--- src/rtl/reg_bus_pkg.sv ---
// Shared types and idle bus values for reg_bus_master.
package reg_bus_pkg;

    typedef enum logic [2:0] {
        ST_IDLE,
        ST_SETUP,
        ST_STROBE,
        ST_HOLD,
        ST_DONE
    } state_e;

    localparam logic BUS_EN_IDLE       = 1'b0;
    localparam logic BUS_STATE_IDLE    = 1'b0;
    localparam logic BUS_DOUT_IDLE_BIT = 1'b0;

    function automatic int max3(input int a, input int b, input int c);
        int m;
        m = (a > b) ? a : b;
        return (m > c) ? m : c;
    endfunction

endpackage

--- src/rtl/reg_bus_master.sv ---
// Register-bus master: one store/fetch per command, setup/strobe/hold timed bus cycle.
// Latency: acceptance to rsp_valid = 1+SETUP_CYCLES+STROBE_CYCLES+HOLD_CYCLES cycles.
// Backpressure: cmd_ready only in IDLE, no queueing; REG_BUS_MASTER_CNT_EN adds completion counters.
module reg_bus_master #(
    parameter int DATA_WIDTH    = 16,
    parameter int SETUP_CYCLES  = 1,
    parameter int STROBE_CYCLES = 2,
    parameter int HOLD_CYCLES   = 1
) (
    input  logic                  clk,
    input  logic                  reset_n,
    input  logic                  cmd_valid,
    output logic                  cmd_ready,
    input  logic                  cmd_store,
    input  logic [DATA_WIDTH-1:0] cmd_data,
    output logic                  rsp_valid,
    output logic [DATA_WIDTH-1:0] rsp_data,
`ifdef REG_BUS_MASTER_CNT_EN
    output logic [15:0]           store_cnt,
    output logic [15:0]           fetch_cnt,
`endif
    output logic                  bus_en,
    output logic                  bus_state,
    output logic [DATA_WIDTH-1:0] bus_dout,
    input  logic [DATA_WIDTH-1:0] bus_din
);
    import reg_bus_pkg::*;

    localparam int CNT_W = $clog2(max3(SETUP_CYCLES, STROBE_CYCLES, HOLD_CYCLES)) + 1;
    localparam logic [CNT_W-1:0] SETUP_LOAD  = CNT_W'(SETUP_CYCLES - 1);
    localparam logic [CNT_W-1:0] STROBE_LOAD = CNT_W'(STROBE_CYCLES - 1);
    localparam logic [CNT_W-1:0] HOLD_LOAD   = CNT_W'(HOLD_CYCLES - 1);
    localparam logic [CNT_W-1:0] CNT_ONE     = CNT_W'(1);

    state_e                state_q, state_d;
    logic [CNT_W-1:0]      cnt_q, cnt_d;
    logic                  store_q, store_d;
    logic [DATA_WIDTH-1:0] data_q, data_d;
    logic [DATA_WIDTH-1:0] rsp_data_q, rsp_data_d;
    logic                  last_cyc;

    assign last_cyc = (cnt_q == '0);

    always_ff @(posedge clk or negedge reset_n) begin
        if (!reset_n) begin
            state_q    <= ST_IDLE;
            cnt_q      <= '0;
            store_q    <= 1'b0;
            data_q     <= '0;
            rsp_data_q <= '0;
        end else begin
            state_q    <= state_d;
            cnt_q      <= cnt_d;
            store_q    <= store_d;
            data_q     <= data_d;
            rsp_data_q <= rsp_data_d;
        end
    end

    // Counter is reloaded with (phase length - 1) on entry and counts down to zero.
    always_comb begin
        state_d    = state_q;
        cnt_d      = cnt_q;
        store_d    = store_q;
        data_d     = data_q;
        rsp_data_d = rsp_data_q;
        case (state_q)
            ST_IDLE: begin
                if (cmd_valid) begin
                    state_d = ST_SETUP;
                    cnt_d   = SETUP_LOAD;
                    store_d = cmd_store;
                    data_d  = cmd_store ? cmd_data : '0;
                end
            end
            ST_SETUP: begin
                if (last_cyc) begin
                    state_d = ST_STROBE;
                    cnt_d   = STROBE_LOAD;
                end else begin
                    cnt_d = cnt_q - CNT_ONE;
                end
            end
            ST_STROBE: begin
                if (last_cyc) begin
                    state_d = ST_HOLD;
                    cnt_d   = HOLD_LOAD;
                    if (!store_q) rsp_data_d = bus_din;
                end else begin
                    cnt_d = cnt_q - CNT_ONE;
                end
            end
            ST_HOLD: begin
                if (last_cyc) begin
                    state_d = ST_DONE;
                    cnt_d   = '0;
                end else begin
                    cnt_d = cnt_q - CNT_ONE;
                end
            end
            ST_DONE: begin
                state_d = ST_IDLE;
                cnt_d   = '0;
            end
            default: begin
                state_d = ST_IDLE;
                cnt_d   = '0;
            end
        endcase
    end

    always_comb begin
        cmd_ready = (state_q == ST_IDLE);
        rsp_valid = (state_q == ST_DONE);
        bus_en    = BUS_EN_IDLE;
        bus_state = BUS_STATE_IDLE;
        bus_dout  = {DATA_WIDTH{BUS_DOUT_IDLE_BIT}};
        if (state_q == ST_SETUP || state_q == ST_STROBE || state_q == ST_HOLD) begin
            bus_state = store_q;
            bus_dout  = data_q;
        end
        if (state_q == ST_STROBE) bus_en = 1'b1;
    end

    assign rsp_data = rsp_data_q;

`ifdef REG_BUS_MASTER_CNT_EN
    logic [15:0] store_cnt_q, fetch_cnt_q;

    always_ff @(posedge clk or negedge reset_n) begin
        if (!reset_n) begin
            store_cnt_q <= '0;
            fetch_cnt_q <= '0;
        end else if (state_q == ST_DONE) begin
            if (store_q) store_cnt_q <= store_cnt_q + 16'd1;
            else         fetch_cnt_q <= fetch_cnt_q + 16'd1;
        end
    end

    assign store_cnt = store_cnt_q;
    assign fetch_cnt = fetch_cnt_q;
`endif

endmodule

--- config.mk ---
export PLATFORM = ihp-sg13g2
export DESIGN_NAME = reg_bus_master
export DESIGN_NICKNAME = d
export VERILOG_FILES = /design/src/rtl/reg_bus_pkg.sv /design/src/rtl/reg_bus_master.sv
export SDC_FILE = /design/constraint.sdc
export NUM_CORES = 1
export LEC_CHECK = 0
export ABC_AREA = 1
export BUFFER_PORTS_ARGS = -buffer_cell sg13g2_buf_2
export CAP_MARGIN = 20
export CELL_PAD_IN_SITES_DETAIL_PLACEMENT = 1
export CELL_PAD_IN_SITES_GLOBAL_PLACEMENT = 1
export CORE_MARGIN = 20
export CORE_UTILIZATION = 30
export CTS_CLUSTER_DIAMETER = 80
export DETAILED_ROUTE_END_ITERATION = 16
export PLACE_DENSITY_LB_ADDON = 0.1
export SETUP_SLACK_MARGIN = 0.2
export SLEW_MARGIN = 15
export SYNTH_ARGS = -nofsm -noshare
export SYNTH_HDL_FRONTEND = slang
export SYNTH_SLANG_ARGS = --single-unit
--- constraint.sdc ---
create_clock -name clk -period 1.1 [get_ports clk]
set_input_delay 0.055 -clock clk [delete_from_list [all_inputs] [get_ports clk]]
set_output_delay 0.055 -clock clk [all_outputs]
set_load 0.01 [all_outputs]
* Word level (Yosys, flattened, before mapping)
Cells that the tools add are included.
** Word-level totals
- Input port bits :: 36
- Register bits :: 38
- Logic and storage cells :: 36
- Output and inout port bits :: 36
** Cells by class
- Eq/ne operators :: 8
- Bitwise operators :: 1
- Muxes and demuxes :: 13
- Reduce and logical (&&, ||, !) cells :: 8
- $add $sub $neg :: 1
** Operators with widths (number)
- 16-bit two-way mux :: 2
- 3-bit two-way mux :: 4
- 3-bit case mux with 4 select lines :: 1
- 2-bit inequality test, second input constant :: 4
- 3-bit by 2-bit == test with 1-bit output, second input constant :: 2
- 2-bit two-way mux :: 3
- 2-bit case mux with 3 select lines :: 1
- 4-bit AND reduction :: 1
- 3-bit by 1-bit == test with 1-bit output, second input constant :: 1
- 3-bit == test, second input constant :: 1
- 3-bit logical NOT :: 1
- 3-bit AND reduction :: 1
- 2-bit logical NOT :: 1
- 1-bit logical OR :: 2
- 1-bit two-way mux :: 2
- 2-bit AND reduction :: 1
- 2-bit OR reduction :: 1
- 2-bit by 1-bit subtractor with 2-bit output, second input constant :: 1
- 1-bit NOT :: 1

* Logic depth before layout (Yosys ltp)
Gate-level depths: netlist (run 1).
- Depth after elaboration :: 4
- Mapped depth :: 7

* Worst setup path after synthesis (run 1)
Ideal clock, no wire load.
- Path kind :: flip-flop to flip-flop
- Start :: register state_q[0]
- End :: register data_q[10]
- Arrival :: 690 ps
- Cell stages (with the launch flop) :: 5
- Required time :: 973 ps
- Clock period less this slack :: 818 ps
- Slack :: 282 ps
- Cell sequence :: dfrbpq_1 > nor3_2 > nand2_2 > buf_4 > o21ai_1
** Between the ends
- Word-level cells in the longest chain between the ends :: 2
** Ends and longest elaborated chain
- start, declared :: line reg_bus_master.sv:35 : state_e state_q, state_d;
- start signal, assigned :: line reg_bus_master.sv:52 : state_q <= state_d;
- 3-bit logical NOT
- via cmd_ready :: line reg_bus_master.sv:13 : output logic cmd_ready,
- 2-bit AND reduction (no source line)
- end signal, assigned :: line reg_bus_master.sv:55 : data_q <= data_d;
- end, declared :: line reg_bus_master.sv:38 : logic [DATA_WIDTH-1:0] data_q, data_d;
The timed path passes the listed nets, and every way through them passes these cells.
A chain may end at the register's enable or synchronous reset.

* Final worst setup path (run 1)
- Start :: register state_q[2]
- End :: output port bus_dout[9]
** Between the ends
- Word-level cells in the longest chain between the ends :: 4
- Elaborated cells between the ends (all ways) :: 6
- Classes of those cells :: 3 x eq/ne; 1 x mux; 2 x reduce/logical
** Ends and longest elaborated chain
- 3-bit by 1-bit == test with 1-bit output or 3-bit by 2-bit == test with 1-bit output (tied branches) :: line reg_bus_master.sv:118 : if (state_q == ST_SETUP || state_q == ST_STROBE || state_q == ST_HOLD) begin
- 1-bit logical OR :: line reg_bus_master.sv:118
- 1-bit logical OR (*) :: line reg_bus_master.sv:118
- 16-bit two-way mux (*) :: line reg_bus_master.sv:118
- end, declared :: line reg_bus_master.sv:24 : output logic [DATA_WIDTH-1:0] bus_dout,
Every way passes the cells marked *; elsewhere a longest branch is shown, timed or not.

==> results.sh, run 1 <==
export IMPL_status="finished clean"
export IMPL_dp_hpwl_um=5710
export IMPL_grt_overflow_total=0
export IMPL_area_growth_syn_to_layout_pct=47.3
export IMPL_clock_latency_ps=220
export IMPL_power_per_cell_area_mw_per_mm2=1270
export IMPL_n_antenna_cell=0
export IMPL_grt_max_degree=9
export IMPL_cp_end_kind="primary output"
export IMPL_path_buf_inv=4
export IMPL_p_int_mw=4.30
export IMPL_vias=1644
export IMPL_fmax_mhz=1070
export IMPL_path_clk_slew_ps=40
export IMPL_hold_viol=0
export IMPL_drive_gt1_frac=0.391
export IMPL_boundaryPins=72
export IMPL_postSynthCellCount=197
export IMPL_hold_ws_ps=11.2
export IMPL_hold_end="rsp_data[12]"
export IMPL_num_rows=26
export IMPL_combPwrFrac=0.411
export IMPL_yosys_warnings=1
export IMPL_first_iter_violations=50
export IMPL_worstSetupPathType="reg -> out"
export IMPL_seqPwrFrac=0.485
export IMPL_tns_ps=0
export IMPL_setup_viol=0
export IMPL_grt_util_all_layers=0.0514
export IMPL_routed_wirelength_um=7710
export IMPL_required_ps=1040
export IMPL_core_mm2=0.0100
export IMPL_rr_startpoint="state_q[2]"
export IMPL_hold_class="in -> reg"
export IMPL_ys_flop_type="dfrbpq_1"
export IMPL_grt_pass1_wl_um=11300
export IMPL_synth_xor_area_share=0
export IMPL_syn_nets=233
export IMPL_whs_path_depth=3
export IMPL_synth_compound_area_frac=0.103
export IMPL_ant_nets=0
export IMPL_rsz0062_at_grt="true"
export IMPL_crit_path_max_fanout=8
export IMPL_die_y_um=143
export IMPL_dieArea_mm2=0.0204
export IMPL_timing_rr_end="data_q[6]"
export IMPL_power_static_leakage_nw=341
export IMPL_gp_congestion=0.553
export IMPL_viasPerCell=5.06
export IMPL_tap_cells=0
export IMPL_reg2reg_depth=7
export IMPL_r2r_slack_ps=190
export IMPL_path_delay_family="buffers and inverters"
export IMPL_synth_seq_area_share=0.588
export IMPL_worstPathCellList="inv_2 -> nor2b_2 -> inv_4 -> buf_16 -> nor2b_1 -> buf_2"
export IMPL_clockBufferDepth=2
export IMPL_slew_viol_final=0
export IMPL_drc=0
export IMPL_relSlewSlack=0.931
export IMPL_cp_slowest_cell="dfrbpq_2"
export IMPL_synth_comb_area_leader="simple AND/OR/NAND/NOR gates"
export IMPL_cap_viol_max_count=0
export IMPL_switchingPower_mw=1.64
export IMPL_clock_sinks=38
export IMPL_swShare=0.276
export IMPL_skew_ps=6.48
export IMPL_max_stage_delay_ps=200
export IMPL_syn_area_per_cell_um2=16.1
export IMPL_drv_fanout=0
export IMPL_post_drt_wl_per_cell_um=23.7
export IMPL_finalPower_mw=5.93
export IMPL_antenna_found_initial=0
export IMPL_numPortBuffers=71
export IMPL_start_util=0.315
export IMPL_ys_types=17
export IMPL_synth_mux_area_frac=0
export IMPL_worstMarginPinSlew_ps=174
export IMPL_cp_arrival_ps=880
export IMPL_yosys_register_bits=38
export IMPL_tritoncts="built"
export IMPL_finalCritPeriodShare=0.852
export IMPL_nNetsFinal=361
export IMPL_synth_area_mm2=0.00317
export IMPL_h_tree_depth=3
export IMPL_drtPass1Iterations=4
export IMPL_ir_drop_uv=6330
export IMPL_grt_pass1_vias=1789
export IMPL_min_period_ps=937
export IMPL_cts_buffers=9
export IMPL_cp_start_kind="register"
export IMPL_worstHoldStart="bus_din[12]"
export IMPL_root_buffer="buf_4"
export IMPL_fill_cells=703
export IMPL_dieWidth_um=143
export IMPL_yosys_area_share_simple=0.230
export IMPL_clkPwrFrac=0.105
==> worst max path at each step <==
| stage | slack, ps | cells past startpoint | start | to |
|---|---|---|---|---|
| 6_report | 160 | 6 | state_q[2] | bus_dout[9] |
| 5_1_grt | 80 | 6 | state_q[2] | bus_dout[0] |
| 4_1_cts | 130 | 6 | state_q[2] | bus_dout[14] |
| 3_5_place_dp | 130 | 5 | state_q[1] | rsp_data[2] |
| 3_3_place_gp | 150 | 5 | state_q[1] | rsp_data[0] |
| 2_1_floorplan | 280 | 4 | state_q[0] | data_q[10] |
==> stage by stage <==
step                utilization  area (um2)  setup slack (ps)  std cells
CTS                       0.430        4320               134        309
floorplan                     -        3170               282        197
global placement          0.382        3840               146        278
finish                    0.464        4670               163        325
detailed placement        0.382        3840               130        278
global route              0.464        4670              84.8        325
==> final cells by class <==
class                   instances  area [um2]  share of cell area
clock inverters                 2        10.9             0.00233
flip-flops and latches         38        1870               0.400
multi-input cells             126        1110               0.239
inverters                      24         138              0.0295
repair buffers                126        1410               0.301
clock buffers                   9         131              0.0280
==> power by group through the flow <==
stage | combinational (mW) | sequential, mW | clock (mW)
3_5_place_dp | 1.65 | 2.92 | 0
2_1_floorplan | 0.932 | 2.92 | 0
6_report | 2.44 | 2.87 | 0.621
5_1_grt | 2.68 | 2.93 | 0.702
3_3_place_gp | 1.62 | 2.93 | 0
4_1_cts | 2.05 | 2.88 | 0.646
==> layout by cell type (no fill, tap or decap) <==
master and n:
buf_4 10, nor3_1 2, dfrbpq_2 3, buf_1 22
nor2b_1 6, o21ai_1 34, inv_4 1, dfrbpq_1 35
nor2_1 1, nand2_2 4, a21oi_1 2, nand3_1 3
nor3_2 3, inv_2 1, buf_16 1, inv_1 24
nor2b_2 12, nor2_2 2, buf_2 78, nand2_1 57
dlygate4sd3_1 12, buf_8 12
==> metal layers <==
layer,track usage,share of wire,vias to the layer above,wire length (um)
Metal3,0.0859,0.46,18,3550
Metal2,0.124,0.53,728,4090
Metal4,0,0.0097,0,75
Metal5,0,0,-,0
Metal1,-,-,898,-
==> synth_stat cells, types with 2 or more instances <==
library cell  number  share of area
nand3_1            3         0.0086
nor3_2             2          0.010
nor2b_1           17          0.049
a21oi_1            2         0.0057
inv_1             23          0.040
nor3_1             3         0.0086
nor2_1             2         0.0046
dfrbpq_1          38           0.59
nand2_1           59           0.14
nand2_2            2         0.0069
o21ai_1           34          0.097
buf_4              7          0.032
==> cells by family (layout without fill, tap and decap cells) <==
group / Yosys count / after routing
DFF: 38 / 38
buffers and inverters: 33 / 161
AOI/OAI and AO/OA: 36 / 36
and+or+nand+nor: 90 / 90
==> sequential cells by signal (all words and copies together) (netlist names) <==
register / count
cnt_q: 2
data_q: 16
rsp_data: 16
state_q: 3
store_q: 1
==> what timing repair did <==
item / 4_1_cts / 5_1_grt
hold buffers: 8 / 4
hold endpoints to repair: 8 / 4
setup endpoints to repair: 50 / 55
pin swaps: 2 / 13
resized for setup: 25 / 29
setup buffers: 12 / 12
==> worst reg2reg max path, stage by stage (launching register included) <==
cell and delay, ps:
dfrbpq_2 200, buf_4 90, nor3_2 110, nand2_2 80, buf_8 100, buf_1 70, buf_1 60, o21ai_1 70
No activity file was read; power rests on OpenSTA's default activity.
==> run 2, diff against run 1 <==
Settings changed: RECOVER_POWER from default to 100.
==> results.sh, run 2 (synthesis results as in run 1) <==
export IMPL_grt_util_all_layers=0.0514
export IMPL_die_y_um=143
export IMPL_rr_startpoint="state_q[2]"
export IMPL_layout_common_cells="nand2_1, buf_2, buf_1"
export IMPL_cap_viol_max_count=0
export IMPL_worstHoldStart="bus_din[12]"
export IMPL_area_growth_syn_to_layout_pct=45.4
export IMPL_core_mm2=0.0100
export IMPL_tap_cells=0
export IMPL_relSlewSlack=0.901
export IMPL_power_static_leakage_nw=342
export IMPL_fmax_mhz=1040
export IMPL_finalCritPeriodShare=0.873
export IMPL_viasPerCell=5.02
export IMPL_drive_gt1_frac=0.311
export IMPL_fin_ws_ps=140
export IMPL_post_drt_wl_per_cell_um=23.5
export IMPL_finish_instance_area_mm2=0.00461
export IMPL_cp_end_kind="register"
export IMPL_grt_pass1_vias=1789
export IMPL_drc=0
export IMPL_worstSetupPathType="reg -> reg"
export IMPL_dpl_cell_area_mm2=0.00384
export IMPL_first_iter_violations=60
export IMPL_rsz0062_at_grt="true"
export IMPL_root_buffer="buf_4"
export IMPL_cp_slowest_cell="dfrbpq_1"
export IMPL_gp_congestion=0.553
export IMPL_hold_viol=0
export IMPL_grt_overflow_total=0
export IMPL_finalPower_mw=5.83
export IMPL_dp_hpwl_um=5710
export IMPL_cts_buffers=9
export IMPL_setup_viol=0
export IMPL_clockBufferDepth=2
export IMPL_num_rows=26
export IMPL_max_stage_delay_ps=190
export IMPL_slew_viol_final=0
export IMPL_worstPathCellList="buf_4 -> nor3_1 -> nand2_2 -> buf_8 -> buf_1 -> buf_1 -> o21ai_1"
export IMPL_cp_arrival_ps=1050
export IMPL_start_util=0.315
export IMPL_boundaryPins=72
export IMPL_worstMarginPinSlew_ps=249
export IMPL_status="finished clean"
export IMPL_skew_ps=6.81
export IMPL_startpoint="state_q[2]"
export IMPL_post_place_ws_ps=130
export IMPL_drtPass1Iterations=4
export IMPL_h_tree_depth=3
export IMPL_numPortBuffers=71
export IMPL_nNetsFinal=361
export IMPL_hold_ws_ps=12.5
export IMPL_cp_start_kind="register"
export IMPL_vias=1633
export IMPL_min_period_ps=960
export IMPL_drv_fanout=0
export IMPL_path_clk_slew_ps=40
export IMPL_antenna_found_initial=0
export IMPL_fill_cells=714
export IMPL_crit_path_max_fanout=8
export IMPL_path_buf_inv=4
export IMPL_grt_max_degree=9
export IMPL_grt_pass1_wl_um=11300
export IMPL_path_delay_family="buffers and inverters"
export IMPL_power_per_cell_area_mw_per_mm2=1260
export IMPL_ant_nets=0
export IMPL_hold_class="in -> reg"
export IMPL_n_antenna_cell=0
export IMPL_dieWidth_um=143
export IMPL_ir_drop_uv=7150
export IMPL_dieArea_mm2=0.0204
export IMPL_required_ps=1190
export IMPL_clock_latency_ps=220
export IMPL_clock_sinks=38
export IMPL_routed_wirelength_um=7650
export IMPL_tritoncts="built"
export IMPL_tns_ps=0
export IMPL_critical_path_most_common_cell="buf_1"
-- run 2: cell types whose count changed in the layout (fill, tap and decap cells not counted) --
| cell | change |
|---|---|
| inv_1 | +1 |
| buf_1 | +21 |
| inv_2 | -1 |
| nor2_1 | +1 |
| nor2_2 | -1 |
| dfrbpq_1 | +1 |
| dfrbpq_2 | -1 |
| buf_2 | -21 |
| nor3_2 | -2 |
| nor3_1 | +2 |
-- run 2: area by class of cell --
| type | instances | area, um2 | area share |
|---|---|---|---|
| clock buffers | 9 | 131 | 0.0284 |
| inverters | 24 | 136 | 0.0295 |
| multi-input cells | 126 | 1100 | 0.238 |
| flip-flops and latches | 38 | 1870 | 0.405 |
| repair buffers | 126 | 1370 | 0.297 |
| clock inverters | 2 | 10.9 | 0.00236 |
-- run 2: tightest hold or removal path: stages --
cell     delay (ps)
buf_2            60
inv_1            30
o21ai_1          50
-- run 2: what timing repair did --
action | CTS | global route
setup buffers | 12 | 12
pin swaps | 2 | 13
hold buffers | 8 | 4
setup endpoints to repair | 50 | 55
endpoints found under the hold margin | 8 | 4
resized for setup | 25 | 29
-- run 2: metrics by stage --
stage / utilization / instances
after detailed placement: 0.382 / 278
after global placement: 0.382 / 278
after global routing: 0.458 / 325
final: 0.458 / 325
after CTS: 0.430 / 309
after floorplan: - / 197
-- run 2: final timing paths --
check                      slack [ps]      endpoint  cells after the start
min in group asynchronous         130   rsp_data[8]                      1
max                               140     data_q[6]                      7
max in group asynchronous         460     data_q[3]                      3
min                                10  rsp_data[12]                      3
max reg2reg                       140     data_q[6]                      7
min reg2reg                       290     data_q[9]                      2
-- run 2: where the power goes --
part / total, mW / internal (mW) / switching, mW
logic: 2.35 / 1.24 / 1.11
clock network: 0.619 / 0.305 / 0.314
registers: 2.86 / 2.68 / 0.181
-- run 2: layer usage --
metal | global-route usage | up-vias | wire (um)
Metal5 | 0 | - | 0
Metal4 | 0 | 0 | 88
Metal3 | 0.0859 | 16 | 3520
Metal2 | 0.124 | 717 | 4040
Metal1 | - | 900 | -
==> run 3, diff against run 2 <==
Settings changed: CORE_ASPECT_RATIO from default to 0.75.
==> results.sh, run 3 (synthesis results as in run 1) <==
export IMPL_status="finished clean"
export IMPL_final_seq_area_mm2=0.00187
export IMPL_fin_ws_ps=112
export IMPL_drv_fanout=0
export IMPL_grt_util_all_layers=0.0529
export IMPL_core_mm2=0.00982
export IMPL_crit_path_max_fanout=6
export IMPL_hold_end="data_q[14]"
export IMPL_h_tree_depth=3
export IMPL_tritoncts="built"
export IMPL_dieWidth_um=159
export IMPL_final_common_cell="nand2_1"
export IMPL_dr_wl_metal3_um=3140
export IMPL_cap_viol_max_count=0
export IMPL_utilization=0.481
export IMPL_viasPerCell=4.99
export IMPL_tns_ps=0
export IMPL_cts_buffers=9
export IMPL_layout_common_cells="nand2_1, buf_1, buf_2"
export IMPL_rsz0062_at_grt="true"
export IMPL_boundaryPins=72
export IMPL_tap_cells=0
export IMPL_clock_sinks=38
export IMPL_num_rows=22
export IMPL_clkPwrFrac=0.107
export IMPL_grt_pass1_wl_um=11900
export IMPL_post_drt_wl_per_cell_um=23.4
export IMPL_cp_arrival_ps=930
export IMPL_required_ps=1040
export IMPL_switchingPower_mw=1.58
export IMPL_multiInputGateArea_mm2=0.00109
export IMPL_relSlewSlack=0.911
export IMPL_seqPwrFrac=0.505
export IMPL_swShare=0.278
export IMPL_die_y_um=129
export IMPL_path_clk_slew_ps=40
export IMPL_grt_pass1_vias=1858
export IMPL_power_static_leakage_nw=315
export IMPL_whs_path_depth=3
export IMPL_dp_hpwl_um=5810
export IMPL_cp_start_kind="register"
export IMPL_cp_end_kind="primary output"
export IMPL_antenna_found_initial=0
export IMPL_fmax_mhz=1010
export IMPL_dr_wl_metal4_um=65
export IMPL_r2r_slack_ps=120
export IMPL_worstSetupPathType="reg -> out"
export IMPL_grt_max_degree=9
export IMPL_clock_latency_ps=230
export IMPL_ant_nets=0
export IMPL_combPwrFrac=0.387
export IMPL_setup_viol=0
export IMPL_rr_startpoint="state_q[1]"
export IMPL_wl_metal2_um=4760
export IMPL_gp_congestion=0.553
export IMPL_fill_cells=709
export IMPL_worstMarginPinSlew_ps=222
export IMPL_skew_ps=2.78
export IMPL_finalCritPeriodShare=0.898
export IMPL_ir_drop_uv=11600
export IMPL_area_growth_syn_to_layout_pct=49.0
export IMPL_power_per_cell_area_mw_per_mm2=1200
export IMPL_drtPass1Iterations=4
export IMPL_slew_viol_final=0
export IMPL_n_antenna_cell=0
export IMPL_first_iter_violations=66
export IMPL_hold_class="in -> reg"
export IMPL_grt_overflow_total=0
export IMPL_hold_viol=0
export IMPL_routed_wirelength_um=7970
export IMPL_timing_rr_end="rsp_data[6]"
export IMPL_p_int_mw=4.10
export IMPL_vias=1702
export IMPL_min_period_ps=988
export IMPL_dieArea_mm2=0.0205
export IMPL_drive_gt1_frac=0.258
export IMPL_finalPower_mw=5.68
export IMPL_reg2reg_depth=7
export IMPL_start_util=0.323
export IMPL_root_buffer="buf_4"
export IMPL_post_place_ws_ps=127
export IMPL_clockBufferDepth=2
export IMPL_nNetsFinal=377
export IMPL_worstHoldStart="cmd_data[14]"
export IMPL_drc=0
export IMPL_numPortBuffers=71
[run 3: changes by cell type in the layout (fill, tap and decap cells not counted), sizes merged]
cell,change
buf,+4
dlygate4sd3,+12
[run 3: worst max-delay path by stage]
stage,cells after the start,slack [ps],endpoint,startpoint
2_1_floorplan,4,280,data_q[10],state_q[0]
3_3_place_gp,5,100,rsp_data[11],state_q[1]
3_5_place_dp,5,130,rsp_data[8],state_q[1]
4_1_cts,6,130,bus_state,state_q[2]
5_1_grt,6,20,bus_dout[13],state_q[2]
6_report,6,110,bus_dout[13],state_q[2]
[run 3: power by group through the flow]
stage               Combinational (mW)  Sequential, mW  Clock, mW
floorplan                        0.932            2.92          0
global placement                  1.64            2.92          0
detailed placement                1.67            2.92          0
CTS                               2.17            2.88      0.632
global route                      2.45            2.92      0.688
finish                            2.20            2.87      0.609
[run 3: what timing repair did]
action | CTS | global route
resized for setup | 26 | 11
endpoints found under the hold margin | 19 | 5
pin swaps | 3 | 1
setup endpoints to repair | 52 | 55
setup buffers | 19 | 7
hold buffers | 19 | 5
[run 3: metal layers]
layer / vias up / part of all wire / global-route usage
Metal5: - / 0 / 0
Metal4: 0 / 0.0082 / 0
Metal3: 12 / 0.39 / 0.0804
Metal2: 756 / 0.60 / 0.140
Metal1: 934 / - / -
[run 3: metrics by stage]
step	hold slack, ps	area (um2)	cells
floorplan	152	3170	197
global placement	230	3850	280
detailed placement	232	3850	280
CTS	0.0185	4620	329
global route	0.208	4720	341
finish	4.27	4720	341
[run 3: cell type report]
| type | instances | area share |
|---|---|---|
| Clock buffer | 9 | 0.0277 |
| Clock inverter | 2 | 0.00231 |
| Inverter | 24 | 0.0288 |
| Multi-Input combinational cell | 126 | 0.230 |
| Sequential cell | 38 | 0.395 |
| Timing Repair Buffer | 142 | 0.316 |
[run 3: worst max-delay path, cell delays in order (launching register included)]
cell	delay (ps)
dfrbpq_1	190
inv_1	50
nor2b_2	150
inv_4	70
buf_8	90
nor2b_1	60
buf_2	90
